**src/rtl/alu_pipe.sv**
```systemverilog
// Two-stage pipelined integer ALU with valid/ready handshakes on both sides and full back-pressure.
// Define ALU_MUL_EN to add an iterative radix-2 shift-add multiplier on opcode 4'b1100.
module alu_pipe #(
  parameter int XLEN = 32
) (
  input  logic            clk,
  input  logic            rst,
  input  logic            in_valid,
  output logic            in_ready,
  input  logic [3:0]      in_op,
  input  logic [XLEN-1:0] in_lhs,
  input  logic [XLEN-1:0] in_rhs,
  output logic            out_valid,
  input  logic            out_ready,
  output logic [XLEN-1:0] out_res,
  output logic [3:0]      out_flags
);

  localparam int SHW = $clog2(XLEN);

  localparam logic [3:0] OP_ADD  = 4'b0000;
  localparam logic [3:0] OP_SLL  = 4'b0001;
  localparam logic [3:0] OP_SLT  = 4'b0010;
  localparam logic [3:0] OP_SLTU = 4'b0011;
  localparam logic [3:0] OP_XOR  = 4'b0100;
  localparam logic [3:0] OP_SRL  = 4'b0101;
  localparam logic [3:0] OP_OR   = 4'b0110;
  localparam logic [3:0] OP_AND  = 4'b0111;
  localparam logic [3:0] OP_SUB  = 4'b1000;
  localparam logic [3:0] OP_SRA  = 4'b1001;
  localparam logic [3:0] OP_ADDU = 4'b1010;
  localparam logic [3:0] OP_SUBU = 4'b1011;

  logic            s1_valid_r;
  logic [3:0]      s1_op_r;
  logic [XLEN-1:0] s1_lhs_r;
  logic [XLEN-1:0] s1_rhs_r;
  logic            s2_valid_r;
  logic [XLEN-1:0] s2_res_r;
  logic [3:0]      s2_flags_r;

  logic            s1_adv_s;
  logic            accept_s;
  logic [XLEN:0]   sum_s;
  logic [XLEN:0]   dif_s;
  logic [SHW-1:0]  shamt_s;
  logic [XLEN-1:0] res_s;
  logic            carry_s;
  logic            ovf_s;
  logic [3:0]      flags_s;

`ifdef ALU_MUL_EN
  localparam logic [3:0]   OP_MUL   = 4'b1100;
  localparam logic [SHW:0] CNT_LAST = (SHW+1)'(XLEN-1);

  typedef enum logic [1:0] {
    MUL_IDLE = 2'b00,
    MUL_BUSY = 2'b01,
    MUL_DONE = 2'b10
  } mul_state_t;

  mul_state_t        mul_state_r;
  mul_state_t        mul_state_s;
  logic [SHW:0]      mul_cnt_r;
  logic [2*XLEN-1:0] mul_acc_r;
  logic [2*XLEN-1:0] mul_mcand_r;
  logic [XLEN-1:0]   mul_mplier_r;
  logic              mul_start_s;

  // Handshake control: a multiply in S1 only advances once its product is complete.
  always_comb begin
    mul_start_s = s1_valid_r && (s1_op_r == OP_MUL);
    s1_adv_s    = s1_valid_r && (!s2_valid_r || out_ready) &&
                  ((s1_op_r != OP_MUL) || (mul_state_r == MUL_DONE));
    in_ready    = (mul_state_r == MUL_IDLE) && (!s1_valid_r || s1_adv_s);
  end

  // Multiplier FSM state register.
  always_ff @(posedge clk) begin
    if (rst) begin
      mul_state_r <= MUL_IDLE;
    end else begin
      mul_state_r <= mul_state_s;
    end
  end

  // Multiplier FSM next state: the first partial product is taken on the IDLE->BUSY edge.
  always_comb begin
    mul_state_s = mul_state_r;
    case (mul_state_r)
      MUL_IDLE: begin
        if (mul_start_s) mul_state_s = MUL_BUSY;
        else             mul_state_s = MUL_IDLE;
      end
      MUL_BUSY: begin
        if (mul_cnt_r == CNT_LAST) mul_state_s = MUL_DONE;
        else                       mul_state_s = MUL_BUSY;
      end
      MUL_DONE: begin
        if (s1_adv_s) mul_state_s = MUL_IDLE;
        else          mul_state_s = MUL_DONE;
      end
      default: mul_state_s = MUL_IDLE;
    endcase
  end

  // Shift-add datapath: one multiplier bit per cycle, XLEN steps in total.
  always_ff @(posedge clk) begin
    if (rst) begin
      mul_cnt_r    <= '0;
      mul_acc_r    <= '0;
      mul_mcand_r  <= '0;
      mul_mplier_r <= '0;
    end else if ((mul_state_r == MUL_IDLE) && mul_start_s) begin
      mul_cnt_r    <= (SHW+1)'(1);
      mul_acc_r    <= s1_rhs_r[0] ? {{XLEN{1'b0}}, s1_lhs_r} : {(2*XLEN){1'b0}};
      mul_mcand_r  <= {{(XLEN-1){1'b0}}, s1_lhs_r, 1'b0};
      mul_mplier_r <= {1'b0, s1_rhs_r[XLEN-1:1]};
    end else if (mul_state_r == MUL_BUSY) begin
      mul_cnt_r    <= mul_cnt_r + (SHW+1)'(1);
      if (mul_mplier_r[0]) mul_acc_r <= mul_acc_r + mul_mcand_r;
      mul_mcand_r  <= mul_mcand_r << 1;
      mul_mplier_r <= mul_mplier_r >> 1;
    end
  end
`else
  // Handshake control; in_ready sees out_ready combinationally so both ends can move in one cycle.
  always_comb begin
    s1_adv_s = s1_valid_r && (!s2_valid_r || out_ready);
    in_ready = !s1_valid_r || s1_adv_s;
  end
`endif

  assign accept_s = in_valid && in_ready;

  // S1 compute: result and flags of the operation held in the operand register.
  always_comb begin
    sum_s   = {1'b0, s1_lhs_r} + {1'b0, s1_rhs_r};
    dif_s   = {1'b0, s1_lhs_r} - {1'b0, s1_rhs_r};
    shamt_s = s1_rhs_r[SHW-1:0];
    res_s   = {XLEN{1'b0}};
    carry_s = 1'b0;
    ovf_s   = 1'b0;
    case (s1_op_r)
      OP_ADD, OP_ADDU: begin
        res_s   = sum_s[XLEN-1:0];
        carry_s = sum_s[XLEN];
        ovf_s   = (s1_lhs_r[XLEN-1] == s1_rhs_r[XLEN-1]) && (sum_s[XLEN-1] != s1_lhs_r[XLEN-1]);
      end
      OP_SUB, OP_SUBU: begin
        // The extra top bit of the widened difference is the unsigned borrow.
        res_s   = dif_s[XLEN-1:0];
        carry_s = dif_s[XLEN];
        ovf_s   = (s1_lhs_r[XLEN-1] != s1_rhs_r[XLEN-1]) && (dif_s[XLEN-1] != s1_lhs_r[XLEN-1]);
      end
      OP_SLL:  res_s = s1_lhs_r << shamt_s;
      OP_SLT:  res_s = {{(XLEN-1){1'b0}}, ($signed(s1_lhs_r) < $signed(s1_rhs_r))};
      OP_SLTU: res_s = {{(XLEN-1){1'b0}}, (s1_lhs_r < s1_rhs_r)};
      OP_XOR:  res_s = s1_lhs_r ^ s1_rhs_r;
      OP_SRL:  res_s = s1_lhs_r >> shamt_s;
      OP_OR:   res_s = s1_lhs_r | s1_rhs_r;
      OP_AND:  res_s = s1_lhs_r & s1_rhs_r;
      OP_SRA:  res_s = XLEN'($signed(s1_lhs_r) >>> shamt_s);
`ifdef ALU_MUL_EN
      OP_MUL: begin
        res_s = mul_acc_r[XLEN-1:0];
        ovf_s = |mul_acc_r[2*XLEN-1:XLEN];
      end
`endif
      default: res_s = {XLEN{1'b0}};
    endcase
    flags_s = {(res_s == {XLEN{1'b0}}), res_s[XLEN-1], carry_s, ovf_s};
  end

  // S1 operand register.
  always_ff @(posedge clk) begin
    if (rst) begin
      s1_valid_r <= 1'b0;
      s1_op_r    <= 4'b0000;
      s1_lhs_r   <= {XLEN{1'b0}};
      s1_rhs_r   <= {XLEN{1'b0}};
    end else if (accept_s) begin
      s1_valid_r <= 1'b1;
      s1_op_r    <= in_op;
      s1_lhs_r   <= in_lhs;
      s1_rhs_r   <= in_rhs;
    end else if (s1_adv_s) begin
      s1_valid_r <= 1'b0;
    end
  end

  // S2 result register; data stays put while the consumer stalls.
  always_ff @(posedge clk) begin
    if (rst) begin
      s2_valid_r <= 1'b0;
      s2_res_r   <= {XLEN{1'b0}};
      s2_flags_r <= 4'b0000;
    end else if (s1_adv_s) begin
      s2_valid_r <= 1'b1;
      s2_res_r   <= res_s;
      s2_flags_r <= flags_s;
    end else if (out_ready) begin
      s2_valid_r <= 1'b0;
    end
  end

  assign out_valid = s2_valid_r;
  assign out_res   = s2_res_r;
  assign out_flags = s2_flags_r;

endmodule

```
**config.mk**
```make
export PLATFORM = ihp-sg13g2
export DESIGN_NAME = alu_pipe
export DESIGN_NICKNAME = d
export VERILOG_FILES = /design/src/rtl/alu_pipe.sv
export SDC_FILE = /design/constraint.sdc
export NUM_CORES = 1
export LEC_CHECK = 0
export CORE_MARGIN = 30
export CORE_UTILIZATION = 60
export DETAILED_ROUTE_END_ITERATION = 12
export DONT_BUFFER_PORTS = 1
export MAX_ROUTING_LAYER = Metal4
export PLACE_DENSITY_LB_ADDON = 0.3
export REMOVE_ABC_BUFFERS = 1
export SETUP_SLACK_MARGIN = 0.5
export SLEW_MARGIN = 10
export SYNTH_ARGS = -nofsm -noshare
export SYNTH_HDL_FRONTEND = slang
export SYNTH_SLANG_ARGS = --single-unit
```
**constraint.sdc**
```tcl
create_clock -name clk -period 5.8 [get_ports clk]
set_clock_uncertainty 0.1 [all_clocks]
set_input_delay 0.87 -clock clk [delete_from_list [all_inputs] [get_ports clk]]
set_output_delay 0.87 -clock clk [all_outputs]
set_load 0.02 [all_outputs]
```
==> results.py, run 1 <==
metrics = {
    "floorplanning": {
        "taps": 0,
        "die_area_mm2": 0.0717,
        "rows": 54,
        "start_util_pct": 61.2,
        "die_w_um": 268,
        "die_y_um": 268,
        "pin_count": 110,
        "coreArea_mm2": 0.0423,
    },
    "layout": {
        "diodes": 0,
        "layout_commonest_cell": "nand2_1",
        "layout-drive-gt1-share_pct": 1.44,
        "area_growth_syn_to_layout_pct": 1.64,
        "fin_nets": 2227,
        "fillCellCount": 2354,
        "layout_common_cells": "nand2_1, buf_1, o21ai_1, a21oi_1, nor2_1",
    },
    "detailed_routing": {
        "wl_metal3_um": 36500,
        "drt-wirelength-per-cell_um": 35.1,
        "vias": 16300,
        "routed_wirelength_um": 75900,
        "drt-initial-drc-count": 1964,
        "ant_nets": 0,
        "dr_wl_metal4_um": 7830,
        "dr.pass1.iters": 5,
        "drt-metal2-wl_um": 31500,
        "route.detailed.drc": 0,
        "viasPerCell": 7.55,
    },
    "outcome": {
        "status": "finished, violations left",
        "violations": "fanout limit",
    },
    "logic_synthesis": {
        "yosysWarnings": 1,
        "synth_area_mm2": 0.0259,
        "synth-seq-cells": 105,
        "avgSynthCellArea_um2": 12.3,
        "synthCells": 2100,
        "ys_types": 39,
        "yosysSeqAreaShare_pct": 19.8,
        "synthFlopType": "dfrbpq_1",
    },
    "cts": {
        "cts.clk_slew.worst_paths_ns": 0.03,
        "insertion_delay_ns": 0.31,
        "cts_buffer_depth": 2,
        "cts_sinks": 105,
        "cts-buffers-inserted": 17,
        "cts_tree": "built",
        "cts_max_level": 4,
        "cts_root_buf": "buf_8",
        "cts_setup_buffers": 0,
        "post_cts_resized": 0,
        "holdBufCountCts": 0,
    },
    "run": {
        "cap_violations": 0,
    },
    "place": {
        "routabilityCongestion": 0.820,
        "dp_hpwl_um": 61400,
        "numPortBuffers": 0,
    },
    "setup_path": {
        "cp_max_fo": 8,
        "end_kind": "register",
        "startpoint": "s1_rhs_r[0]",
        "reg2reg_depth": 17,
        "crit_type": "register to register",
        "worst_ep_required_time_ns": 5.87,
        "reg2reg_to": "out_flags[3]",
        "worstPathArrival_ns": 4.09,
        "r2r_start": "s1_rhs_r[0]",
        "start_kind": "register",
        "r2r_slack_ns": 1.78,
    },
    "grt": {
        "antenna_found_initial": 0,
        "grt_overflow": 0,
        "grt_pass1_vias": 15100,
        "grt_pass1_wl_um": 113000,
        "grt_max_degree": 96,
        "grt.total_usage_pct": 18.6,
    },
    "min_path": {
        "min-delay-start": "s1_rhs_r[14]",
        "min_to": "s1_rhs_r[14]",
        "min_path_type": "register to register",
        "whs_path_depth": 2,
    },
    "timing": {
        "fin_crit_ns": 4.02,
        "maxSlewViolCount": 0,
        "worst_pin_slew_ns": 1.16,
        "drv_fanout": 1,
        "tns_ns": 0,
        "setup_violations": 0,
        "max_slew_margin_pct": 53.7,
        "grt_setup_unrepaired": "no",
        "fmax_ghz": 0.249,
        "finalHoldViolations": 0,
        "worst_hold_slack_ns": 0.201,
        "timing.final.crit_share_pct": 69.4,
    },
    "power_and_ir_drop": {
        "power.total_uw": 2470,
        "peakVddDrop_v": 0.00354,
        "p_leak_uw": 1.10,
        "pwr_density_cell_mw_per_mm2": 93.8,
    },
}
==> worst max path at each step <==
stage / end / slack [ns]
finish: out_flags[3] / 1.78
CTS: out_flags[3] / 1.96
global route: out_flags[3] / 1.68
detailed placement: out_flags[3] / 1.97
floorplan: out_flags[3] / 1.52
global placement: out_flags[3] / 2.07
==> cell usage after synthesis, types with 30 or more instances <==
cell,n,area share (%)
a21o_1,30,1.5
o21ai_1,213,7.5
and2_1,69,2.4
buf_2,82,2.9
nor2_1,158,4.4
xnor2_1,33,1.8
buf_1,169,4.7
nand2_1,322,9.0
mux4_1,59,8.7
dfrbpq_1,105,20
mux2_1,80,5.6
a221oi_1,75,4.2
nand3_1,53,1.9
inv_1,64,1.3
a22oi_1,39,1.6
nand2b_1,51,1.8
a21oi_1,199,7.0
nor2b_1,33,1.2
nor3_1,67,2.3
==> per-layer routing <==
layer / global-route usage [%] / share of wire, % / up-vias
Metal5: - / 0 / -
Metal3: 23.1 / 48 / 1283
Metal1: - / - / 7461
Metal4: 0.464 / 10 / 0
Metal2: 31.0 / 42 / 7569
==> where the power goes <==
part,internal (uW),switching [uW],total (uW)
clock network,418,249,668
logic,270,463,734
registers,1030,41.1,1070
total,1720,754,2470
==> stage by stage <==
step | util [%] | cell area [um^2] | setup WS [ns] | instances
floorplan | - | 23900 | 1.52 | 1911
global placement | 60.4 | 25600 | 2.07 | 2136
detailed placement | 60.4 | 25600 | 1.97 | 2136
CTS | 62.2 | 26300 | 1.96 | 2160
global route | 62.2 | 26300 | 1.68 | 2160
finish | 62.2 | 26300 | 1.78 | 2160
==> sequential cells by signal, indices dropped and copies added, names as in the netlist <==
signal / cells
out_res: 31
s1_valid_r: 1
out_flags: 4
s1_rhs_r: 32
out_valid: 1
s1_op_r: 4
s1_lhs_r: 32
==> worst max-delay path, stage by stage (launching register included) <==
cell and delay (ns):
dfrbpq_1 0.34, buf_1 0.30, buf_1 0.26, buf_1 0.29, buf_1 0.35, mux4_1 0.36
nand2b_1 0.11, o21ai_1 0.05, o21ai_1 0.09, a221oi_1 0.14, a21oi_1 0.14, nand2b_1 0.14
a221oi_1 0.43, nand2_1 0.15, nor4_1 0.13, nand4_1 0.16, or4_1 0.22, o21ai_1 0.10
==> cells by family (layout without fill, tap and decap cells) <==
| family | Yosys count | in the layout | share of synthesized area [%] |
|---|---|---|---|
| AND/OR/NAND/NOR | 885 | 885 | 29.0 |
| AO/OA/AOI/OAI | 559 | 559 | 21.9 |
| buffers and inverters | 358 | 314 | 12.0 |
| multiplexers | 139 | 139 | 14.3 |
| flip-flops | 105 | 105 | 19.8 |
| XOR/XNOR | 53 | 53 | 2.97 |
| other | 1 | 105 | 0.0280 |
==> cell type report <==
cell class              instances  area [um^2]  share of cell area (%)
repair buffers                225         1630                    6.20
inverters                      65          356                    1.35
tie cells                     105          762                    2.89
clock inverters                 7         38.1                   0.145
clock buffers                  17          749                    2.84
flip-flops and latches        105         5140                    19.5
multi-input cells            1636        17700                    67.0
No activity file was read; power rests on OpenSTA's default activity.
==> run 2, diff against run 1 <==
--- a/config.mk
+++ b/config.mk
@@ -5,6 +5,7 @@
 export SDC_FILE = /design/constraint.sdc
 export NUM_CORES = 1
 export LEC_CHECK = 0
+export ABC_AREA = 1
 export CORE_MARGIN = 30
 export CORE_UTILIZATION = 60
 export DETAILED_ROUTE_END_ITERATION = 12
==> constraint.sdc (replaced) <==
create_clock -name clk -period 4.05 [get_ports clk]
set_clock_uncertainty 0.1 [all_clocks]
set_input_delay 0.6075 -clock clk [delete_from_list [all_inputs] [get_ports clk]]
set_output_delay 0.6075 -clock clk [all_outputs]
set_load 0.02 [all_outputs]
==> run 2 against run 1 <==
Compared with the run above:
- the run still ends with fanout limit unresolved
- design area decreased by 14%
- register-to-register slack got worse by 1.2 ns
- sequential share of layout area increased by 3.1 points
- fmax increased by 15%
- non-clock buffer count decreased by 51
- critical path depth increased by 18
- first-iteration DRC count decreased by 40%
- routed wire length decreased by 22%
- power increased by 38%
- clock power increased by 40%
- combinational power increased by 24%
- final cell count decreased by 1.3%
- critical endpoint unchanged
==> results.py, run 2 <==
metrics = {
    "outcome": {
        "status": "finished, violations left",
        "violations": "fanout limit",
    },
    "logic_synthesis": {
        "post-synth-top-count-cell": "nand2_1",
        "yosysSeqAreaShare_pct": 24.0,
        "ys_types": 36,
        "synth_top_cells_by_count": "nand2_1, a21oi_1, o21ai_1",
        "synth_top_area_share_pct": 24.0,
        "yosysWarnings": 1,
        "synthCells": 1993,
        "yosys.area.top_type": "dfrbpq_1",
        "synth-seq-cells": 105,
        "synth_area_mm2": 0.0214,
        "avgSynthCellArea_um2": 10.7,
        "synthFlopType": "dfrbpq_1",
        "yosys-top-cells-area": "dfrbpq_1, a21oi_1, nand2_1, o21ai_1, nor2_1",
    },
    "setup_path": {
        "end_kind": "register",
        "worstPathArrival_ns": 3.60,
        "r2r_start": "s1_rhs_r[0]",
        "max_stage_delay_ns": 0.25,
        "r2r_slack_ns": 0.56,
        "startpoint": "s1_rhs_r[0]",
        "crit_slowest_cell": "dfrbpq_2",
        "crit_end": "out_flags[3]",
        "reg2reg_depth": 35,
        "crit_type": "register to register",
        "cpMostUsedCell": "nand2_1",
        "reg2reg_to": "out_flags[3]",
        "start_kind": "register",
        "cp_max_fo": 7,
        "worst_ep_required_time_ns": 4.16,
    },
    "floorplanning": {
        "rows": 49,
        "coreArea_mm2": 0.0349,
        "die_w_um": 249,
        "die_y_um": 249,
        "taps": 0,
        "start_util_pct": 61.3,
        "pin_count": 110,
        "die_area_mm2": 0.0619,
    },
    "timing": {
        "fmax_ghz": 0.287,
        "timing.final.crit_share_pct": 86.1,
        "setup_violations": 0,
        "finalHoldViolations": 0,
        "maxSlewViolCount": 0,
        "grt_setup_unrepaired": "no",
        "drv_fanout": 1,
        "tns_ns": 0,
        "max_slew_margin_pct": 82.3,
        "worst_pin_slew_ns": 0.445,
        "fin_crit_ns": 3.49,
    },
    "detailed_routing": {
        "routed_wirelength_um": 59000,
        "drt-wirelength-per-cell_um": 27.6,
        "vias": 14000,
        "ant_nets": 0,
        "route.detailed.drc": 0,
        "dr.pass1.iters": 5,
        "drt-initial-drc-count": 1176,
        "viasPerCell": 6.56,
    },
    "min_path": {
        "min-delay-start": "s1_rhs_r[12]",
        "min_path_type": "register to register",
    },
    "place": {
        "dp_hpwl_um": 48400,
        "numPortBuffers": 0,
        "dpl_cell_area_mm2": 0.0216,
        "routabilityCongestion": 0.797,
    },
    "layout": {
        "fillCellCount": 1986,
        "layout_common_cells": "nand2_1, a21oi_1, o21ai_1, inv_1, nor2_1",
        "diodes": 0,
        "fin_nets": 2200,
        "layout-drive-gt1-share_pct": 8.20,
        "area_growth_syn_to_layout_pct": 6.23,
        "layout_commonest_cell": "nand2_1",
        "final_area_mm2": 0.0227,
    },
    "grt": {
        "grt_pass1_wl_um": 87500,
        "grt_max_degree": 17,
        "grt_pass1_vias": 13000,
        "grt_overflow": 0,
        "grt.total_usage_pct": 16.8,
        "antenna_found_initial": 0,
    },
    "cts": {
        "cts_buffer_depth": 2,
        "cts-buffers-inserted": 17,
        "cts_tree": "built",
        "insertion_delay_ns": 0.32,
        "cts_max_level": 4,
        "cts_sinks": 105,
        "cts_root_buf": "buf_8",
        "cts.clk_slew.worst_paths_ns": 0.03,
    },
    "run": {
        "cap_violations": 0,
    },
    "power_and_ir_drop": {
        "peakVddDrop_v": 0.00610,
        "pwr_density_cell_mw_per_mm2": 150,
        "p_leak_uw": 0.852,
    },
}
## run 2: cell count changes after synthesis, moves of 44 or more
cell,change
a21oi_1,+100
a221oi_1,-51
and2_1,-60
buf_1,-44
buf_2,-69
inv_1,+155
mux2_1,-59
mux4_1,-59
nand2_2,+51
nand3_1,+66
nor2_1,+54
nor3_1,-48
## run 2: worst max-delay path, delay by kind of cell, from the launching register on
| kind | cells | cell delay [ns] |
|---|---|---|
| flip-flops | 1 | 0.25 |
| AND/OR/NAND/NOR | 23 | 1.77 |
| AO/OA/AOI/OAI | 5 | 0.63 |
| buffers and inverters | 7 | 0.64 |
## run 2: stage by stage
step           setup WS (ns)  hold slack [ns]  cells  total power, uW  util [%]
4_1_cts                0.505            0.218   2113             3350      64.1
3_5_place_dp           0.359            0.211   2089             2410      61.8
2_1_floorplan         0.0239            0.188   1935             2150         -
3_3_place_gp           0.385            0.200   2089             2390      61.8
5_1_grt                0.471            0.155   2133             3540      65.1
6_report               0.562            0.215   2133             3400      65.1
## run 2: power breakdown
part | total, uW | switching (uW) | internal (uW)
Clock | 932 | 333 | 599
Sequential | 1560 | 72.0 | 1490
Combinational | 908 | 617 | 290
Total | 3400 | 1020 | 2380
## run 2: worst min-delay path by stage
stage                   end  cells after the start  slack [ns]
6_report       s1_rhs_r[12]                      2        0.22
5_1_grt           out_valid                      1        0.15
4_1_cts          s1_valid_r                      1        0.22
3_5_place_dp   s1_rhs_r[13]                      2        0.21
3_3_place_gp   s1_rhs_r[18]                      2        0.20
2_1_floorplan   s1_rhs_r[6]                      2        0.19
## run 2: logic make-up (layout without fill, tap and decap cells)
group / Yosys count / after routing / synth area share (%)
AND/OR/NAND/NOR: 855 / 855 / 32.7
AO/OA/AOI/OAI: 588 / 588 / 25.9
buffers and inverters: 404 / 440 / 14.3
flip-flops: 105 / 105 / 24.0
multiplexers: 21 / 21 / 1.78
XOR/XNOR: 19 / 19 / 1.29
other: 1 / 105 / 0.0339
## run 2: layout make-up
| type | instances | area, um^2 | area share, % |
|---|---|---|---|
| inverters | 242 | 1380 | 6.06 |
| clock buffers | 17 | 749 | 3.30 |
| clock inverters | 7 | 38.1 | 0.168 |
| flip-flops and latches | 105 | 5150 | 22.7 |
| repair buffers | 174 | 1350 | 5.95 |
| multi-input cells | 1483 | 13300 | 58.5 |
| tie cells | 105 | 762 | 3.35 |
## run 2: routing by layer
metal / vias to the layer above / wire [um] / track usage (%)
Metal5: - / 0 / -
Metal4: 0 / 5810 / 0.746
Metal3: 982 / 27900 / 20.9
Metal2: 6242 / 25200 / 27.6
Metal1: 6770 / - / -
## run 2: timing repair
item                                    CTS  global route
resized for setup                        11            60
hold buffers                              0             0
endpoints found under the setup margin    1             2
setup buffers                             0            20
pin swaps                                 0            10
==> run 3, diff against run 2 <==
--- a/config.mk
+++ b/config.mk
@@ -8,6 +8,7 @@
 export ABC_AREA = 1
 export CORE_MARGIN = 30
 export CORE_UTILIZATION = 60
+export CTS_BUF_LIST = sg13g2_buf_4 sg13g2_buf_8
 export DETAILED_ROUTE_END_ITERATION = 12
 export DONT_BUFFER_PORTS = 1
 export MAX_ROUTING_LAYER = Metal4
==> run 3 against run 2 <==
Compared with the run above:
- largest power group unchanged
- worst setup slack better by 0.10 ns
- register-to-register slack gained 0.10 ns
- core utilization shrank 0.38 points
- final cell count increased by 0.80%
- the flow still finishes with violations (fanout limit)
- combinational power is 1% higher
- power is 9.7% lower
- first-iteration DRC count rose by 3.7%
- global-route usage decreased by 0.13 points
==> results.py, run 3 (synthesis gave the netlist of run 2 again) <==
metrics = {
    "setup_path": {
        "worstPathArrival_ns": 3.42,
        "max_stage_delay_ns": 0.26,
        "worst_ep_required_time_ns": 4.08,
        "startpoint": "s1_rhs_r[0]",
        "reg2reg_depth": 35,
        "end_kind": "register",
        "crit_slowest_cell": "dfrbpq_2",
        "cp_max_fo": 7,
        "r2r_start": "s1_rhs_r[0]",
        "crit_type": "register to register",
        "reg2reg_to": "out_flags[3]",
        "start_kind": "register",
        "cpMostUsedCell": "nand2_1",
        "crit_end": "out_flags[3]",
        "r2r_slack_ns": 0.66,
    },
    "layout": {
        "finalNonFillerCells": 2150,
        "layout-drive-gt1-share_pct": 8.65,
        "area_growth_syn_to_layout_pct": 5.60,
        "fin_nets": 2217,
        "multi_input_area_mm2": 0.0133,
        "layout_commonest_cell": "nand2_1",
        "layout_common_cells": "nand2_1, a21oi_1, o21ai_1, inv_1, nor2_1",
        "register_area_mm2": 0.00515,
        "diodes": 0,
        "fillCellCount": 2009,
    },
    "power_and_ir_drop": {
        "p_int_uw": 2100,
        "power_frac_comb_pct": 29.9,
        "p_leak_uw": 0.851,
        "pwr_density_cell_mw_per_mm2": 136,
        "seqPwrFrac_pct": 50.8,
        "peakVddDrop_v": 0.00395,
        "p_clk_share_pct": 19.4,
        "swShare_pct": 31.6,
        "switching_power_uw": 972,
    },
    "outcome": {
        "violations": "fanout limit",
        "status": "finished, violations left",
    },
    "place": {
        "numPortBuffers": 0,
        "routabilityCongestion": 0.797,
        "dp_hpwl_um": 48400,
        "dp_cells": 2089,
    },
    "timing": {
        "grt_setup_unrepaired": "no",
        "timing.final.crit_share_pct": 83.7,
        "tns_ns": 0,
        "setup_violations": 0,
        "worst_pin_slew_ns": 0.429,
        "fmax_ghz": 0.295,
        "max_slew_margin_pct": 82.9,
        "fin_crit_ns": 3.39,
        "drv_fanout": 1,
        "finalHoldViolations": 0,
        "maxSlewViolCount": 0,
    },
    "min_path": {
        "min_path_type": "register to register",
    },
    "cts": {
        "cts_sinks": 105,
        "cts_tree": "built",
        "cts_buffer_depth": 2,
        "cts-buffers-inserted": 17,
        "cts_root_buf": "buf_8",
        "cts.clk_slew.worst_paths_ns": 0.04,
        "insertion_delay_ns": 0.25,
        "cts_max_level": 4,
    },
    "grt": {
        "grt_pass1_vias": 13000,
        "antenna_found_initial": 0,
        "grt.total_usage_pct": 16.6,
        "grt_overflow": 0,
        "grt_max_degree": 17,
        "grt_pass1_wl_um": 86900,
    },
    "detailed_routing": {
        "route.detailed.drc": 0,
        "drt-metal2-wl_um": 25300,
        "vias": 13900,
        "routed_wirelength_um": 58800,
        "dr.pass1.iters": 6,
        "drt-initial-drc-count": 1220,
        "viasPerCell": 6.48,
        "wl_metal3_um": 27800,
        "drt-wirelength-per-cell_um": 27.3,
        "ant_nets": 0,
        "dr_wl_metal4_um": 5670,
    },
    "run": {
        "cap_violations": 0,
    },
    "floorplanning": {
        "die_y_um": 249,
        "pin_count": 110,
        "die_w_um": 249,
        "rows": 49,
        "coreArea_mm2": 0.0349,
        "die_area_mm2": 0.0619,
        "start_util_pct": 61.3,
        "taps": 0,
    },
}
## run 3: repair_timing
action | CTS | global route
hold buffers | 0 | 0
pin swaps | 0 | 16
endpoints found under the setup margin | 1 | 5
setup buffers | 0 | 37
resized for setup | 11 | 74
## run 3: area by class of cell
cell class | count | area share [%]
multi-input cells | 1483 | 59.0
flip-flops and latches | 105 | 22.8
repair buffers | 191 | 6.84
inverters | 242 | 6.09
tie cells | 105 | 3.37
clock buffers | 17 | 1.77
clock inverters | 7 | 0.169
## run 3: how the worst min path moves through the flow
| stage | startpoint | endpoint | slack [ns] | cells after the start |
|---|---|---|---|---|
| 2_1_floorplan | s1_rhs_r[6] | s1_rhs_r[6] | 0.19 | 2 |
| 3_3_place_gp | s1_rhs_r[18] | s1_rhs_r[18] | 0.20 | 2 |
| 3_5_place_dp | s1_rhs_r[13] | s1_rhs_r[13] | 0.21 | 2 |
| 4_1_cts | s1_rhs_r[13] | s1_rhs_r[13] | 0.22 | 2 |
| 5_1_grt | s1_rhs_r[18] | s1_rhs_r[18] | 0.24 | 2 |
| 6_report | s1_rhs_r[12] | s1_rhs_r[12] | 0.22 | 2 |
## run 3: worst max-delay path, delay by kind of cell, from the launching register on
kind / cells / cell delay (ns)
AO/OA/AOI/OAI: 5 / 0.59
buffers and inverters: 7 / 0.59
flip-flops: 1 / 0.26
AND/OR/NAND/NOR: 23 / 1.72
## run 3: per-layer routing
layer | share of wire [%] | GRT usage, % | vias up
Metal2 | 43 | 27.2 | 6213
Metal3 | 47 | 20.9 | 927
Metal5 | 0 | - | -
Metal4 | 9.6 | 0.753 | 0
Metal1 | - | - | 6801
## run 3: power by group through the flow
stage          logic (uW)  registers (uW)  clock network, uW
5_1_grt               995            1570                637
4_1_cts               841            1560                607
6_report              917            1560                595
3_3_place_gp          820            1570                  0
3_5_place_dp          835            1570                  0
2_1_floorplan         587            1570                  0
## run 3: per-stage QoR
step | hold WS, ns | cell area [um^2] | setup slack, ns | utilization, % | power (uW)
after CTS | 0.222 | 22000 | 0.506 | 63.1 | 3010
after detailed placement | 0.211 | 21600 | 0.359 | 61.8 | 2410
final | 0.216 | 22600 | 0.661 | 64.7 | 3070
after global placement | 0.200 | 21600 | 0.385 | 61.8 | 2390
after global routing | 0.244 | 22600 | 0.475 | 64.7 | 3200
after floorplan | 0.188 | 20500 | 0.0239 | - | 2150
